`config.mk`:
```
export PLATFORM = ihp-sg13g2
export DESIGN_NAME = uart_rx_os
export DESIGN_NICKNAME = d
export VERILOG_FILES = /design/src/rtl/uart_pkg.sv /design/src/rtl/uart_baud_tick.sv /design/src/rtl/uart_rx_os.sv
export SDC_FILE = /design/constraint.sdc
export NUM_CORES = 1
export LEC_CHECK = 0
export BUFFER_PORTS_ARGS = -buffer_cell sg13g2_buf_2
export CAP_MARGIN = 30
export CORE_UTILIZATION = 39
export CTS_CLUSTER_DIAMETER = 60
export DETAILED_ROUTE_END_ITERATION = 10
export PLACE_DENSITY_LB_ADDON = 0.08
export SYNTH_ARGS = -nofsm -noshare
export SYNTH_HDL_FRONTEND = slang
export SYNTH_SLANG_ARGS = --single-unit
```
`constraint.sdc`:
```
create_clock -name sys_clk_i -period 1.83 [get_ports sys_clk_i]
set_input_delay 0.366 -clock sys_clk_i [delete_from_list [all_inputs] [get_ports sys_clk_i]]
set_output_delay 0.366 -clock sys_clk_i [all_outputs]
set_load 0.02 [all_outputs]
```
`src/rtl/uart_pkg.sv`:
```
// -----------------------------------------------------------------------------
// uart_pkg
// Shared definitions for the board UART: data width, default clock and line
// rate (common to receiver and transmitter) and the receiver FSM state type.
// -----------------------------------------------------------------------------
package uart_pkg;

    localparam int UART_DATA_W     = 8;
    localparam int UART_CLK_HZ     = 68000000;
    localparam int UART_BAUD       = 115200;
    localparam int UART_OVERSAMPLE = 16;

    typedef enum logic [2:0] {
        IDLE,
        START,
        DATA,
        STOP,
        BREAK
    } rx_state_e;

endpackage : uart_pkg

```
`src/rtl/uart_baud_tick.sv`:
```
// -----------------------------------------------------------------------------
// uart_baud_tick
// Fractional rate generator. A free-running 32-bit phase accumulator adds RATE
// every clock; whenever the sum reaches CLK_HZ it wraps and tick pulses high
// for one cycle, so tick averages RATE pulses per second.
//
// Ports:
//   sys_clk_i    in   system clock
//   sys_rst_n_i  in   asynchronous active-low reset
//   tick         out  one-cycle rate pulse
// -----------------------------------------------------------------------------
module uart_baud_tick
    import uart_pkg::*;
#(
    parameter int CLK_HZ = UART_CLK_HZ,
    parameter int RATE   = UART_BAUD
) (
    input  logic sys_clk_i,
    input  logic sys_rst_n_i,
    output logic tick
);

    localparam logic [32:0] STEP  = 33'(RATE);
    localparam logic [32:0] LIMIT = 33'(CLK_HZ);

    logic [31:0] acc;
    logic [32:0] sum;

    // One extra bit so the compare is exact even near the top of the range.
    assign sum = {1'b0, acc} + STEP;

    // NOTE: state registers use non-blocking assignments so every flop samples
    // the pre-edge values of the others, independent of block ordering.
    always_ff @(posedge sys_clk_i or negedge sys_rst_n_i) begin
        if (!sys_rst_n_i) begin
            acc  <= '0;
            tick <= 1'b0;
        end else if (sum >= LIMIT) begin
            acc  <= 32'(sum - LIMIT);
            tick <= 1'b1;
        end else begin
            acc  <= sum[31:0];
            tick <= 1'b0;
        end
    end

endmodule : uart_baud_tick

```
`src/rtl/uart_rx_os.sv`:
```
// -----------------------------------------------------------------------------
// uart_rx_os
// UART receiver, 8N1, LSB first, oversampled at OVERSAMPLE x BAUD. The start
// bit is qualified at its midpoint; data and stop bits are then sampled one
// bit period apart. Good bytes land in a hold register with a valid/read
// handshake; framing and overrun errors are single-cycle pulses.
//
// Ports:
//   sys_clk_i         in   system clock
//   sys_rst_n_i       in   asynchronous active-low reset
//   uart_rx_i         in   serial line (asynchronous, idles high)
//   uart_rd_i         in   read strobe, clears uart_valid_o
//   uart_dat_o        out  last accepted byte
//   uart_valid_o      out  byte available, held until read
//   uart_busy_r_o     out  receiver is not idle
//   uart_frame_err_o  out  pulse: stop bit sampled low
//   uart_overrun_o    out  pulse: good byte dropped, previous one unread
//
// OVERSAMPLE must be even and at least 8.
// -----------------------------------------------------------------------------
module uart_rx_os
    import uart_pkg::*;
#(
    parameter int CLK_HZ     = UART_CLK_HZ,
    parameter int BAUD       = UART_BAUD,
    parameter int OVERSAMPLE = UART_OVERSAMPLE
) (
    input  logic                   sys_clk_i,
    input  logic                   sys_rst_n_i,
    input  logic                   uart_rx_i,
    input  logic                   uart_rd_i,
    output logic [UART_DATA_W-1:0] uart_dat_o,
    output logic                   uart_valid_o,
    output logic                   uart_busy_r_o,
    output logic                   uart_frame_err_o,
    output logic                   uart_overrun_o
);

    localparam int                 SCNT_W    = $clog2(OVERSAMPLE);
    localparam logic [SCNT_W-1:0] SCNT_MID  = SCNT_W'(OVERSAMPLE / 2 - 1);
    localparam logic [SCNT_W-1:0] SCNT_LAST = SCNT_W'(OVERSAMPLE - 1);

    logic                   rx_meta;
    logic                   rx_s;
    logic                   tick;

    rx_state_e              state_q, state_d;
    logic [SCNT_W-1:0]      scnt_q, scnt_d, scnt_inc;
    logic [2:0]             bcnt_q, bcnt_d;
    logic [UART_DATA_W-1:0] shreg_q, shreg_d;
    logic                   load;
    logic                   overrun;
    logic                   frame_err;

    // Two-flop synchroniser; resets to the idle (high) line level so a reset
    // release never looks like a start bit.
    always_ff @(posedge sys_clk_i or negedge sys_rst_n_i) begin
        if (!sys_rst_n_i) begin
            rx_meta <= 1'b1;
            rx_s    <= 1'b1;
        end else begin
            rx_meta <= uart_rx_i;
            rx_s    <= rx_meta;
        end
    end

    uart_baud_tick #(
        .CLK_HZ (CLK_HZ),
        .RATE   (BAUD * OVERSAMPLE)
    ) u_tick (
        .sys_clk_i   (sys_clk_i),
        .sys_rst_n_i (sys_rst_n_i),
        .tick        (tick)
    );

    // Sample counter wraps explicitly so non-power-of-two OVERSAMPLE works.
    assign scnt_inc = (scnt_q == SCNT_LAST) ? '0 : scnt_q + SCNT_W'(1);

    // NOTE: every signal driven here gets a default first, so no path through
    // the case leaves one unassigned and no latch is inferred.
    always_comb begin
        state_d   = state_q;
        scnt_d    = scnt_q;
        bcnt_d    = bcnt_q;
        shreg_d   = shreg_q;
        load      = 1'b0;
        overrun   = 1'b0;
        frame_err = 1'b0;

        case (state_q)
            IDLE: begin
                if (!rx_s) begin
                    scnt_d  = '0;
                    state_d = START;
                end
            end

            START: begin
                if (tick) begin
                    if (scnt_q == SCNT_MID) begin
                        // Still low at mid start bit: real frame. High: glitch.
                        if (!rx_s) begin
                            scnt_d  = '0;
                            bcnt_d  = '0;
                            state_d = DATA;
                        end else begin
                            state_d = IDLE;
                        end
                    end else begin
                        scnt_d = scnt_inc;
                    end
                end
            end

            DATA: begin
                if (tick) begin
                    scnt_d = scnt_inc;
                    if (scnt_q == SCNT_LAST) begin
                        // LSB arrives first, so shifting in at the MSB leaves
                        // the byte in natural order after eight bits.
                        shreg_d = {rx_s, shreg_q[UART_DATA_W-1:1]};
                        if (bcnt_q == 3'd7) begin
                            state_d = STOP;
                        end else begin
                            bcnt_d = bcnt_q + 3'd1;
                        end
                    end
                end
            end

            STOP: begin
                if (tick) begin
                    scnt_d = scnt_inc;
                    if (scnt_q == SCNT_LAST) begin
                        if (rx_s) begin
                            // A read in the same cycle frees the register.
                            if (!uart_valid_o || uart_rd_i) begin
                                load = 1'b1;
                            end else begin
                                overrun = 1'b1;
                            end
                            state_d = IDLE;
                        end else begin
                            frame_err = 1'b1;
                            state_d   = BREAK;
                        end
                    end
                end
            end

            BREAK: begin
                // Wait out a held-low line so it cannot retrigger a start.
                if (rx_s) begin
                    state_d = IDLE;
                end
            end

            default: state_d = IDLE;
        endcase
    end

    always_ff @(posedge sys_clk_i or negedge sys_rst_n_i) begin
        if (!sys_rst_n_i) begin
            state_q <= IDLE;
            scnt_q  <= '0;
            bcnt_q  <= '0;
            shreg_q <= '0;
        end else begin
            state_q <= state_d;
            scnt_q  <= scnt_d;
            bcnt_q  <= bcnt_d;
            shreg_q <= shreg_d;
        end
    end

    always_ff @(posedge sys_clk_i or negedge sys_rst_n_i) begin
        if (!sys_rst_n_i) begin
            uart_dat_o       <= '0;
            uart_valid_o     <= 1'b0;
            uart_frame_err_o <= 1'b0;
            uart_overrun_o   <= 1'b0;
        end else begin
            uart_frame_err_o <= frame_err;
            uart_overrun_o   <= overrun;
            if (load) begin
                uart_dat_o   <= shreg_q;
                uart_valid_o <= 1'b1;
            end else if (uart_rd_i) begin
                uart_valid_o <= 1'b0;
            end
        end
    end

    assign uart_busy_r_o = (state_q != IDLE);

endmodule : uart_rx_os
```
==> summary by stage, run 1 <==
Outcome
The flow ran to the end, and the final reports show no timing, DRC or antenna violations.

Worst setup path
Traced cell by cell, the critical path runs through and4_1 > nand4_1 > a221oi_1 > nor2b_2 > buf_1 > buf_1 > o21ai_1 > nand2b_1. The endpoint class of the critical path is a flop. The dominant delay contributor by cell family on the critical path is simple AND/OR/NAND/NOR gates. STA classifies the critical path startpoint as a flop.

The required time of the critical path is 1.94 ns. The worst register-to-register path ends at u_tick.acc[9]. The count of cells along the worst register-to-register path is 8.

The startpoint of the worst-slack reg-to-reg timing path is u_tick.acc[13]. Across all register-to-register paths, the minimum setup slack is 0.18 ns. The critical path is of the flop to flop type. The delay of the slowest critical-path stage is between 0.3 and 0.4 ns. The data arrival time of the worst path is ~1.8 ns. By instance count, the cell type seen most on the critical path is buf_1. Of all nets on the critical path, the largest fanout is 8. The cell at the slowest stage of the critical path is a221oi_1. The number of buffers and inverters on the critical path is 2.

Clock tree
Once the clock tree was built, the resizer swapped 0 gates to a different size. The total number of H-tree levels is 3. The number of buffers added for setup after CTS is 0. Clock tree synthesis inserted a total of 9 buffers. The maximum number of buffers from clock root to sink is 2.

The clock-pin slew on the worst setup and hold paths is 0.05 ns. The clock root buffer master is buf_4. The number of clock sinks is 56. Buffers inserted to repair hold after CTS numbered 0. The CTS tree is done.

The clock reaches the later pin of the worst-skew pair after 0.23 ns.

Final layout
The share of post-route cells with drive strength above 1 is 0.129. In the final layout, the multi-input gates occupy 0.00192 mm². In the final layout, flip-flops and latches occupy 0.00274 mm². After filler insertion, the fill cell instance count of the layout stands at 704. The signed area change from the synthesized netlist to the final layout is 7.11%. The number of antenna diodes in the final layout is 0.

In the final design database the tool counted 293 nets.

Worst hold path
The path with the worst hold slack has its endpoint at rx_s. The worst hold path belongs to the class flop to flop. The hold path startpoint is rx_meta.

The number of instances on the worst hold path is 0.

Die
Measured along the x axis, the die boundary spans 146 µm. The total number of placement rows is 28. The floorplan step set the die height to about 150 µm. The initial utilization of the core area, before any placement, comes to 0.411. The area of the core region is 0.0117 mm².

The number of primary I/O pins is 16. The tap cell count is 0. The area of the die is 0.0213 mm².

Timing
The peak clock frequency supported by timing is 606 MHz. The worst pin sits at a relative slew slack of 0.873. Summed over all failing endpoints, the final setup total negative slack is 0 ns. The final critical delay including setup and external delays is 1.65 ns. Setup repair after global routing left no endpoint under its margin. The transition at the pin with the smallest max-transition slack is ~0.32 ns. The share of the clock period used by the worst path is 0.902. The max-fanout violation count came to 0. Hold is met by 0.199 ns. Setup violations remaining at the end of the flow were counted as 0.

The count of final max-slew check failures is 0. The final hold violation count is 0. The final worst clock skew is 0.00475 ns.

GRT
The maximum number of pins on one net before global-route repair is 9. The initial antenna violation count is 0. The global-route usage over all layers is 0.0451. The first-pass GRT wire length is 11.1 mm.

The via count of the first global-routing pass is 1953. The total congestion overflow is 0.

Synth
The cell area after synthesis is about 0.0048 mm². After synthesis the netlist holds a flip-flop and latch count of 56. The synthesized design spends more area on one cell type than any other, namely dfrbpq_1. The area share of the leading cell type in the synthesized netlist is 0.571.

By area the synthesized netlist is led by dfrbpq_1 57%, mux2_1 6.4%, o21ai_1 4.3%. The average cell area after synthesis is 19.1 µm². The commonest register cell after synthesis is dfrbpq_1. Synthesis produced 251 cells.

The number of distinct library cell variants in the gate-level netlist after synthesis is 32. For this run, the number of Yosys warnings is 1. The total nets after synthesis is 255. For this run, the register share of the synthesized area comes to 0.571.

Pwr
Of the total power, combinational logic draws 0.022. The leakage power of the design is 0.430 µW. Of the total power, the share spent switching nets is 0.134. The peak ir drop on the vdd network is 0.00589 V.

The sequential fraction of design power is 0.777. For this design the total switching power over the nets is 282 µW. The total power density per cell area is around 400 mW/mm². The power share of the clock group is 0.202. The internal portion of the total power is approximately 1800 µW.

Drt
After detailed routing, the Metal3 layer carries between 3 and 4 mm of wire. The final route contains about 1.8k vias. The Metal2 wire length is 3.36 mm.

The total wire length is approximately 6.4 mm. The number of optimization iterations in the first detailed-route pass is 4. The final routed wire length divided by cell count is 22.3 µm.

The final antenna-violating net count is 0. The uppermost layer routed is Metal4. In the detailed route, the total length drawn on Metal4 is 15 µm.

Dividing the detail-routed via count by the number of cells gives 6.11. In the routed design, unresolved DRC markers number 0. After the first detailed-routing iteration, the DRC count stood at 82.

Placed design
The number of port buffers is 15. The wire-length estimate of the detail-placed layout is 4.70 mm. The final weighted congestion in routability-driven placement is ~0.44.

Run
The tool flagged a number of max-cap violations equal to 0.
[power by group through the flow]
stage                     logic, µW  registers (µW)  clock network [µW]
after floorplan                19.4            1660                   0
after global placement         46.1            1660                   0
after detailed placement       46.6            1660                   0
after CTS                      46.7            1640                 445
after global routing           52.4            1640                 488
final                          45.5            1640                 426
[cell type report]
class / instances / share of cell area
flip-flops and latches: 56 / 0.534
repair buffers: 33 / 0.0526
multi-input cells: 175 / 0.374
clock buffers: 9 / 0.0254
inverters: 14 / 0.0148
[routing by layer]
| metal | vias to the layer above | global-route usage |
|---|---|---|
| Metal3 | 4 | 0.0781 |
| Metal2 | 764 | 0.105 |
| Metal4 | 0 | 0 |
| Metal5 | - | 0 |
| Metal1 | 987 | - |
[synthesized netlist by cell type, types with 2 or more instances]
cell,number
nand2_1,15
and3_1,6
nand2b_1,7
xnor2_1,12
and2_1,8
nand3b_1,3
nand3_1,5
xor2_1,6
buf_1,5
nor2b_1,5
nor2_1,21
nor3_2,3
or2_2,2
inv_1,14
or2_1,2
dfrbpq_1,56
a21oi_1,12
a221oi_1,3
nor3_1,8
nand4_1,4
mux2_1,17
nor4_1,4
o21ai_1,23
mux2_2,2
[how the worst max path moves through the flow]
stage                   startpoint        endpoint  cells after the start
floorplan           u_tick.acc[13]  u_tick.acc[14]                      7
CTS                 u_tick.acc[13]   u_tick.acc[9]                      8
global route        u_tick.acc[13]   u_tick.acc[9]                      8
global placement    u_tick.acc[13]  u_tick.acc[14]                      7
detailed placement  u_tick.acc[13]   u_tick.acc[9]                      8
finish              u_tick.acc[13]   u_tick.acc[9]                      8
[metrics by stage]
step | instances | total power, µW | setup slack, ns | util | area, µm²
floorplan | 251 | 1680 | 0.482 | - | 4800
global placement | 278 | 1710 | 0.266 | 0.429 | 5010
detailed placement | 278 | 1710 | 0.174 | 0.429 | 5010
CTS | 287 | 2130 | 0.159 | 0.440 | 5140
global route | 287 | 2180 | 0.00994 | 0.440 | 5140
finish | 287 | 2110 | 0.179 | 0.440 | 5140
[worst reg2reg max path, stage delays in order, from the launching register on]
cell	delay [ns]
dfrbpq_1	0.25
and4_1	0.21
nand4_1	0.18
a221oi_1	0.32
nor2b_2	0.10
buf_1	0.17
buf_1	0.13
o21ai_1	0.10
nand2b_1	0.07
[registers in the layout (all words and copies together) (netlist names)]
signal	cells
bcnt_q	3
rx_meta	1
rx_s	1
scnt_q	4
shreg_q	8
state_q	3
u_tick.acc	24
u_tick.tick	1
uart_dat_o	8
uart_frame_err_o	1
uart_overrun_o	1
uart_valid_o	1
[cells in the final DEF (no fill, tap or decap), types with 9 or more instances in the layout]
master    instances
buf_1            16
o21ai_1          23
nor2_1           21
nand2_1          15
dfrbpq_1         56
mux2_1           17
xnor2_1          12
inv_1            14
buf_2            17
buf_4             9
a21oi_1          12
[cell families after synthesis]
logic type,share of synthesized area
and+or+nand+nor,0.195
DFF,0.571
AOI/OAI and AO/OA,0.0779
buffers and inverters,0.0283
muxes,0.0726
xor gates and xnor gates,0.0544
Note: power is estimated with default switching activity, not from simulation.
==> run 2: changes to the inputs <==
--- a/config.mk
+++ b/config.mk
@@ -5,12 +5,13 @@
 export SDC_FILE = /design/constraint.sdc
 export NUM_CORES = 1
 export LEC_CHECK = 0
-export BUFFER_PORTS_ARGS = -buffer_cell sg13g2_buf_2
 export CAP_MARGIN = 30
 export CORE_UTILIZATION = 39
 export CTS_CLUSTER_DIAMETER = 60
 export DETAILED_ROUTE_END_ITERATION = 10
+export DONT_BUFFER_PORTS = 1
 export PLACE_DENSITY_LB_ADDON = 0.08
+export REMOVE_ABC_BUFFERS = 1
 export SYNTH_ARGS = -nofsm -noshare
 export SYNTH_HDL_FRONTEND = slang
 export SYNTH_SLANG_ARGS = --single-unit
==> run 2 against run 1 <==
Compared with the run above:
- cell area decreased by 4.1%
- total power decreased by 0.71%
- critical path type unchanged
- core utilization decreased by 1.8 points
- via count decreased by 5.8%
- largest cell class unchanged
- flip-flop and latch count unchanged
==> summary by stage, run 2 (synthesis results as in run 1) <==
Placed design
The HPWL after detailed placement came to 4.20 mm (was 4.70 mm). The number of port buffers was 0 (was 15). The final weighted congestion in routability-driven placement is 0.444 (was 0.445).

Die
The total number of placement rows is 28 (unchanged). The effective utilization at floorplan is 0.411 (unchanged). The area of the die came to 0.0213 mm² (unchanged). The number of primary I/O pins is 16 (unchanged). The horizontal die dimension is 146 µm (unchanged). The area of the core region was 0.0117 mm² (unchanged). The tap cell count is 0 (unchanged). The die height is 146 µm (unchanged).

Final layout
The share of post-route cells with drive strength above 1 was 0.0763 (was 0.129). The net count reported at finish is 268 (was 293). Most frequent cells in the layout: 56 x dfrbpq_1, 23 x o21ai_1, 21 x nor2_1, 17 x mux2_1, 15 x nand2_1 (was 56 x dfrbpq_1, 23 x o21ai_1, 21 x nor2_1, 17 x mux2_1, 17 x buf_2). The most frequent standard cell in the layout excluding fill and tap cells was dfrbpq_1 (unchanged).

The signed area change from the synthesized netlist to the final layout is 2.68% (was 7.11%). The number of filler cells placed in the layout is 696 (was 704). The footprint of the multi-input gates is 0.00192 mm² (unchanged). The area taken by flip-flops and latches is 0.00274 mm² (unchanged). Top flop regs: u_tick.acc (24), shreg_q (8), uart_dat_o (8) (unchanged).

The register name with the most flops is u_tick.acc (unchanged). The number of diodes added for antenna fixing is 0 (unchanged). The number of flip-flops under the largest register name is 24 (unchanged).

Drt
The number of design-rule violations left by the first detailed-router iteration is 67 (was 82). The count of vias placed by the detailed router came to 1654 (was 1755). The final routed wire length divided by cell count came to 23.6 µm (was 22.3 µm). The routed via count divided by cell count is 6.31 (was 6.11). The total wire length is 6.19 mm (was 6.41 mm).

The remaining design rule violation count is 0 (unchanged). The final antenna-violating net count is 0 (unchanged). The number of optimization iterations in the first detailed-route pass is 4 (unchanged).

Pwr
The internal power consumption is 1820 µW (was 1830 µW). The total power is 2100 µW (was 2110 µW). The total power density per cell area came to 425 mW/mm² (was 411 mW/mm²). The peak ir drop on the vdd network is 0.00322 V (was 0.00589 V). The sequential fraction of design power was 0.783 (was 0.777). The proportion of total power due to net switching is 0.130 (was 0.134). The leakage power of the design is 0.445 µW (was 0.430 µW).

The power share of the clock group is 0.207 (was 0.202). The net load switching power is 273 µW (was 282 µW). The combinational share of power is 0.010 (was 0.022).

Worst setup path
The endpoint class of the critical path is a flop (unchanged). The required time of the critical path is 1.94 ns (about the same). The data arrival time of the worst path is 1.69 ns (was 1.77 ns). The kind of start point of the critical path is a flop (unchanged).

The class of the most critical setup path is flop to flop (unchanged). The setup slack of the worst register-to-register path is 0.25 ns (was 0.18 ns). The largest fanout on the critical path is 8 (unchanged).

Timing
RSZ-0062 raised after global routing: false (unchanged). The final critical delay including setup and external delays was 1.58 ns (was 1.65 ns). The final setup violation count is 0 (unchanged). The worst max-slew margin expressed relative to the limit is 0.878 (was 0.873). The share of the clock period used by the worst path is 0.866 (was 0.902).

The final-layout setup total negative slack came to 0 ns (unchanged). The count of final max-slew check failures was 0 (unchanged). The peak clock frequency supported by timing is 631 MHz (was 606 MHz).

The final hold violation count is 0 (unchanged). The final worst clock skew came to 0.00508 ns (was 0.00475 ns). The transition at the pin with the smallest max-transition slack is 0.306 ns (was 0.319 ns). The max-fanout violation count was 0 (unchanged).

GRT
The via count of the first global-routing pass is 1766 (was 1953). The maximum number of pins on one net before global-route repair is 57 (was 9). The total congestion overflow is 0 (unchanged). The initial antenna violation count was 0 (unchanged).

The global-route usage over all layers came to 0.0425 (was 0.0451). The first-pass GRT wire length is 10.3 mm (was 11.1 mm).

Outcome
Run status: complete, no violations (unchanged).

Clock tree
The total number of H-tree levels was 3 (unchanged). The maximum number of buffers from clock root to sink is 2 (unchanged). The clock latency of the later-clocked register in the worst-skew pair came to 0.23 ns (about the same).

The clock root buffer master is buf_4 (unchanged). The number of clock sinks is 56 (unchanged). The clock buffer count from CTS is 9 (unchanged).

The clock-pin slew on the worst setup and hold paths came to 0.05 ns (about the same). The CTS tree is done (unchanged). The number of gates given a new drive strength after cts is 0 (unchanged).

Worst hold path
The kind of path behind the tightest hold check is input pin to flop (was flop to flop).

Run
The max-capacitance violation count came to 0 (unchanged).
[run 2: changes by cell type in the layout (fill, tap and decap cells not counted)]
cell and change:
buf_1 -8, buf_2 -17
[run 2: final timing paths]
kind | start | to | cells past startpoint
worst max-delay path | u_tick.acc[13] | u_tick.acc[14] | 7
worst min-delay path | uart_rx_i | rx_meta | 1
worst max register to register | u_tick.acc[13] | u_tick.acc[14] | 7
worst min register to register | rx_meta | rx_s | 0
max in group asynchronous | sys_rst_n_i | uart_dat_o[6] | 0
min in group asynchronous | sys_rst_n_i | u_tick.acc[19] | 0
[run 2: cell type report]
class	count	area share
multi-input cells	175	0.390
repair buffers	8	0.0118
clock buffers	9	0.0265
flip-flops and latches	56	0.556
inverters	14	0.0155
[run 2: what timing repair did]
| item | 4_1_cts | 5_1_grt |
|---|---|---|
| hold buffers | 0 | 0 |
| setup buffers | 0 | 2 |
| setup endpoints to repair | 0 | 2 |
[run 2: per-stage QoR]
stage	hold WS, ns	worst slack [ns]	instance area, µm²	cells	utilization
floorplan	0.184	0.310	4740	245	-
global placement	0.186	0.242	4780	251	0.409
detailed placement	0.184	0.195	4780	251	0.409
CTS	0.167	0.139	4920	260	0.421
global route	0.154	0.0679	4930	262	0.422
finish	0.178	0.246	4930	262	0.422
[run 2: power groups by stage]
| stage | clock network [µW] | registers, µW | logic (µW) |
|---|---|---|---|
| 2_1_floorplan | 0 | 1660 | 15.3 |
| 3_3_place_gp | 0 | 1660 | 21.2 |
| 3_5_place_dp | 0 | 1660 | 22.1 |
| 4_1_cts | 456 | 1640 | 22.0 |
| 5_1_grt | 495 | 1640 | 25.6 |
| 6_report | 434 | 1640 | 21.8 |
[run 2: per-layer routing]
metal | up-vias | GRT usage | wire, µm
Metal4 | 0 | 0 | 27
Metal2 | 714 | 0.0996 | 3210
Metal3 | 8 | 0.0732 | 2950
Metal1 | 932 | - | -
Metal5 | - | 0 | 0
[run 2: critical path, stage by stage, from the launching register on]
cell,delay (ns)
dfrbpq_1,0.25
and4_1,0.22
nand4_1,0.17
a221oi_1,0.26
nor2b_2,0.11
buf_1,0.17
o21ai_1,0.16
xnor2_1,0.12
==> run 3: changes to the inputs <==
--- a/config.mk
+++ b/config.mk
@@ -7,10 +7,11 @@
 export LEC_CHECK = 0
 export CAP_MARGIN = 30
 export CORE_UTILIZATION = 39
-export CTS_CLUSTER_DIAMETER = 60
+export CTS_CLUSTER_DIAMETER = 120
 export DETAILED_ROUTE_END_ITERATION = 10
 export DONT_BUFFER_PORTS = 1
-export PLACE_DENSITY_LB_ADDON = 0.08
+export PLACE_DENSITY = 0.66
+export RECOVER_POWER = 25
 export REMOVE_ABC_BUFFERS = 1
 export SYNTH_ARGS = -nofsm -noshare
 export SYNTH_HDL_FRONTEND = slang
==> run 3 against run 2 <==
Compared with the run above:
- register-to-register slack improved by 0.03 ns
- total power decreased by 0.68%
- wire length decreased by 5.7%
- critical endpoint is now u_tick.acc[15]
- core utilization decreased by 0.062 points
- non-clock buffer count decreased by 2
- setup slack improved by 0.029 ns
- clock power decreased by 3%
- worst hold slack improved by 0.0043 ns
- largest cell class unchanged
- flip-flop and latch count unchanged
- critical path depth unchanged
==> summary by stage, run 3 (synthesis results as in run 1) <==
Die
The tap cell count is 0 (unchanged). The area of the core region came to 0.0117 mm² (unchanged). The die height is 146 µm (unchanged). The effective utilization at floorplan was 0.411 (unchanged). The total number of placement rows is 28 (unchanged). The number of primary I/O pins was 16 (unchanged).

The area of the die came to 0.0213 mm² (unchanged). The horizontal die dimension is 146 µm (unchanged).

Clock tree
The number of gates given a new drive strength after cts is 0 (unchanged). The clock latency of the later-clocked register in the worst-skew pair came to 0.23 ns (about the same). The number of clock sinks was 56 (unchanged).

The clock root buffer master is buf_4 (unchanged). The maximum number of buffers from clock root to sink was 2 (unchanged). The clock-pin slew on the worst setup and hold paths is 0.05 ns (about the same). The number of buffers added for setup after CTS is 0 (unchanged). The clock buffer count from CTS is 9 (unchanged). The number of buffers inserted for hold repair after clock tree synthesis is 0 (unchanged). The CTS tree is done (unchanged). The total number of H-tree levels is 3 (unchanged).

Timing
The peak clock frequency supported by timing came to 643 MHz (was 631 MHz). The share of the clock period used by the worst path is 0.850 (was 0.866). The final critical delay including setup and external delays is 1.56 ns (was 1.58 ns). The final-layout setup total negative slack is 0 ns (unchanged). The transition at the pin with the smallest max-transition slack is 0.294 ns (was 0.306 ns). The final worst clock skew is 0.00652 ns (was 0.00508 ns). RSZ-0062 raised after global routing: false (unchanged). The max-fanout violation count is 0 (unchanged). The worst max-slew margin expressed relative to the limit is 0.883 (was 0.878). The final hold violation count was 0 (unchanged).

The count of final max-slew check failures was 0 (unchanged). The final setup violation count came to 0 (unchanged).

Worst setup path
The delay of the slowest critical-path stage is 0.29 ns (was 0.26 ns). The data arrival time of the worst path came to 1.67 ns (was 1.69 ns). The required time of the critical path is 1.94 ns (about the same). The setup slack of the worst register-to-register path is 0.27 ns (was 0.25 ns). The dominant delay contributor by cell family on the critical path is simple AND/OR/NAND/NOR gates (unchanged). The endpoint of the lowest-slack register-to-register path was u_tick.acc[15] (was u_tick.acc[14]). The endpoint class of the critical path is a flop (unchanged). The combined buffer and inverter count along the critical path was 1 (unchanged). The kind of start point of the critical path is a flop (unchanged). The cell at the slowest stage of the critical path is a221oi_1 (unchanged). The startpoint of the worst-slack reg-to-reg timing path was u_tick.acc[13] (unchanged). Worst path cell trace: and4_1 > nand4_1 > a221oi_1 > nor2b_2 > buf_4 > mux2_2 > xnor2_1 (was and4_1 > nand4_1 > a221oi_1 > nor2b_2 > buf_1 > o21ai_1 > xnor2_1). The class of the most critical setup path is flop to flop (unchanged). The count of cells along the worst register-to-register path was 7 (unchanged). The largest fanout on the critical path came to 8 (unchanged).

Worst hold path
The hold path startpoint is uart_rx_i (unchanged). The kind of path behind the tightest hold check is input pin to flop (unchanged). The number of instances on the worst hold path is 1 (unchanged). The capture endpoint of the worst hold path is rx_meta (unchanged).

GRT
The first-pass GRT wire length is 9.84 mm (was 10.3 mm). The initial antenna violation count was 0 (unchanged). The total congestion overflow is 0 (unchanged).

The via count of the first global-routing pass is 1835 (was 1766). The Metal2 track utilization from global routing is 0.0935 (was 0.0996). The maximum number of pins on one net before global-route repair was 57 (unchanged). The Metal4 demand-to-capacity share in global routing was 0 (unchanged). The global-route usage over all layers is 0.0399 (was 0.0425).

The Metal3 track utilization from global routing is 0.0689 (was 0.0732). The layer with the highest usage after global routing is Metal2 (unchanged).

Pwr
The peak ir drop on the vdd network is 0.00354 V (was 0.00322 V). The proportion of total power due to net switching is 0.124 (was 0.130). The leakage power of the design was 0.446 µW (was 0.445 µW). The net load switching power was 259 µW (was 273 µW).

The combinational share of power is 0.010 (about the same). The sequential fraction of design power came to 0.788 (was 0.783). The power share of the clock group is 0.202 (was 0.207).

The internal power consumption is 1820 µW (about the same). The total power density per cell area is 423 mW/mm² (was 425 mW/mm²).

Final layout
The share of post-route cells with drive strength above 1 is 0.0808 (was 0.0763). Most frequent cells in the layout: 56 x dfrbpq_1, 23 x o21ai_1, 21 x nor2_1, 17 x mux2_1, 15 x nand2_1 (unchanged). The number of diodes added for antenna fixing was 0 (unchanged).

Top flop regs: u_tick.acc (24), shreg_q (8), uart_dat_o (8) (unchanged). The net count reported at finish came to 266 (was 268). The number of standard cells in the layout, taps in and fillers out is 260 (was 262). The number of flip-flops under the largest register name was 24 (unchanged).

The register name with the most flops was u_tick.acc (unchanged). The most frequent standard cell in the layout excluding fill and tap cells is dfrbpq_1 (unchanged). The signed area change from the synthesized netlist to the final layout came to 2.53% (was 2.68%).

Drt
The routed via count divided by cell count is 6.57 (was 6.31). The final routed wire length divided by cell count is 22.5 µm (was 23.6 µm). The total wire length is 5.84 mm (was 6.19 mm). The remaining design rule violation count is 0 (unchanged). The count of vias placed by the detailed router is 1709 (was 1654). The number of design-rule violations left by the first detailed-router iteration is 91 (was 67). The final antenna-violating net count was 0 (unchanged). The number of optimization iterations in the first detailed-route pass was 4 (unchanged).

Placed design
The number of port buffers is 0 (unchanged). The HPWL after detailed placement is 4.07 mm (was 4.20 mm). The placed cell count is 251 (unchanged). The final weighted congestion in routability-driven placement is 0.447 (was 0.444).

Run
The max-capacitance violation count was 0 (unchanged).

Outcome
Run status: complete, no violations (unchanged).
==> run 3: cell count changes in the layout (fill, tap and decap cells not counted), sizes merged <==
cell,previous run,this run
buf,17,15
==> run 3: through the flow <==
step / power (µW) / cell area [µm²] / setup slack [ns] / util / hold slack, ns
after floorplan: 1680 / 4740 / 0.310 / - / 0.184
after global placement: 1680 / 4790 / 0.308 / 0.410 / 0.187
after detailed placement: 1680 / 4790 / 0.243 / 0.410 / 0.191
after CTS: 2100 / 4920 / 0.246 / 0.421 / 0.171
after global routing: 2140 / 4920 / 0.0846 / 0.421 / 0.149
final: 2080 / 4920 / 0.275 / 0.421 / 0.182
==> run 3: how the worst max path moves through the flow <==
stage | slack [ns] | depth (start not counted) | startpoint | to
6_report | 0.27 | 7 | u_tick.acc[13] | u_tick.acc[15]
5_1_grt | 0.08 | 7 | u_tick.acc[13] | u_tick.acc[15]
4_1_cts | 0.25 | 7 | u_tick.acc[14] | u_tick.acc[15]
3_5_place_dp | 0.24 | 7 | u_tick.acc[14] | u_tick.acc[15]
3_3_place_gp | 0.31 | 7 | u_tick.acc[13] | u_tick.acc[17]
2_1_floorplan | 0.31 | 6 | state_q[1] | bcnt_q[2]
==> run 3: cell type report <==
class                           instances  area, µm²
Multi-Input combinational cell        175       1920
Fill cell                             694       6760
Clock buffer                            9        131
Sequential cell                        56       2740
Inverter                               14       76.2
Timing Repair Buffer                    6       50.8
==> run 3: power by group through the flow <==
stage | Combinational [µW] | Clock [µW] | Sequential [µW]
2_1_floorplan | 15.3 | 0 | 1660
3_3_place_gp | 20.9 | 0 | 1660
6_report | 21.5 | 420 | 1640
3_5_place_dp | 21.0 | 0 | 1660
5_1_grt | 24.4 | 481 | 1640
4_1_cts | 21.3 | 440 | 1640
==> run 3: metal layers <==
metal / wire, µm / up-vias / share of wire
Metal3: 2720 / 22 / 0.47
Metal1: - / 925 / -
Metal2: 3040 / 762 / 0.52
Metal5: 0 / - / 0
Metal4: 79 / 0 / 0.014
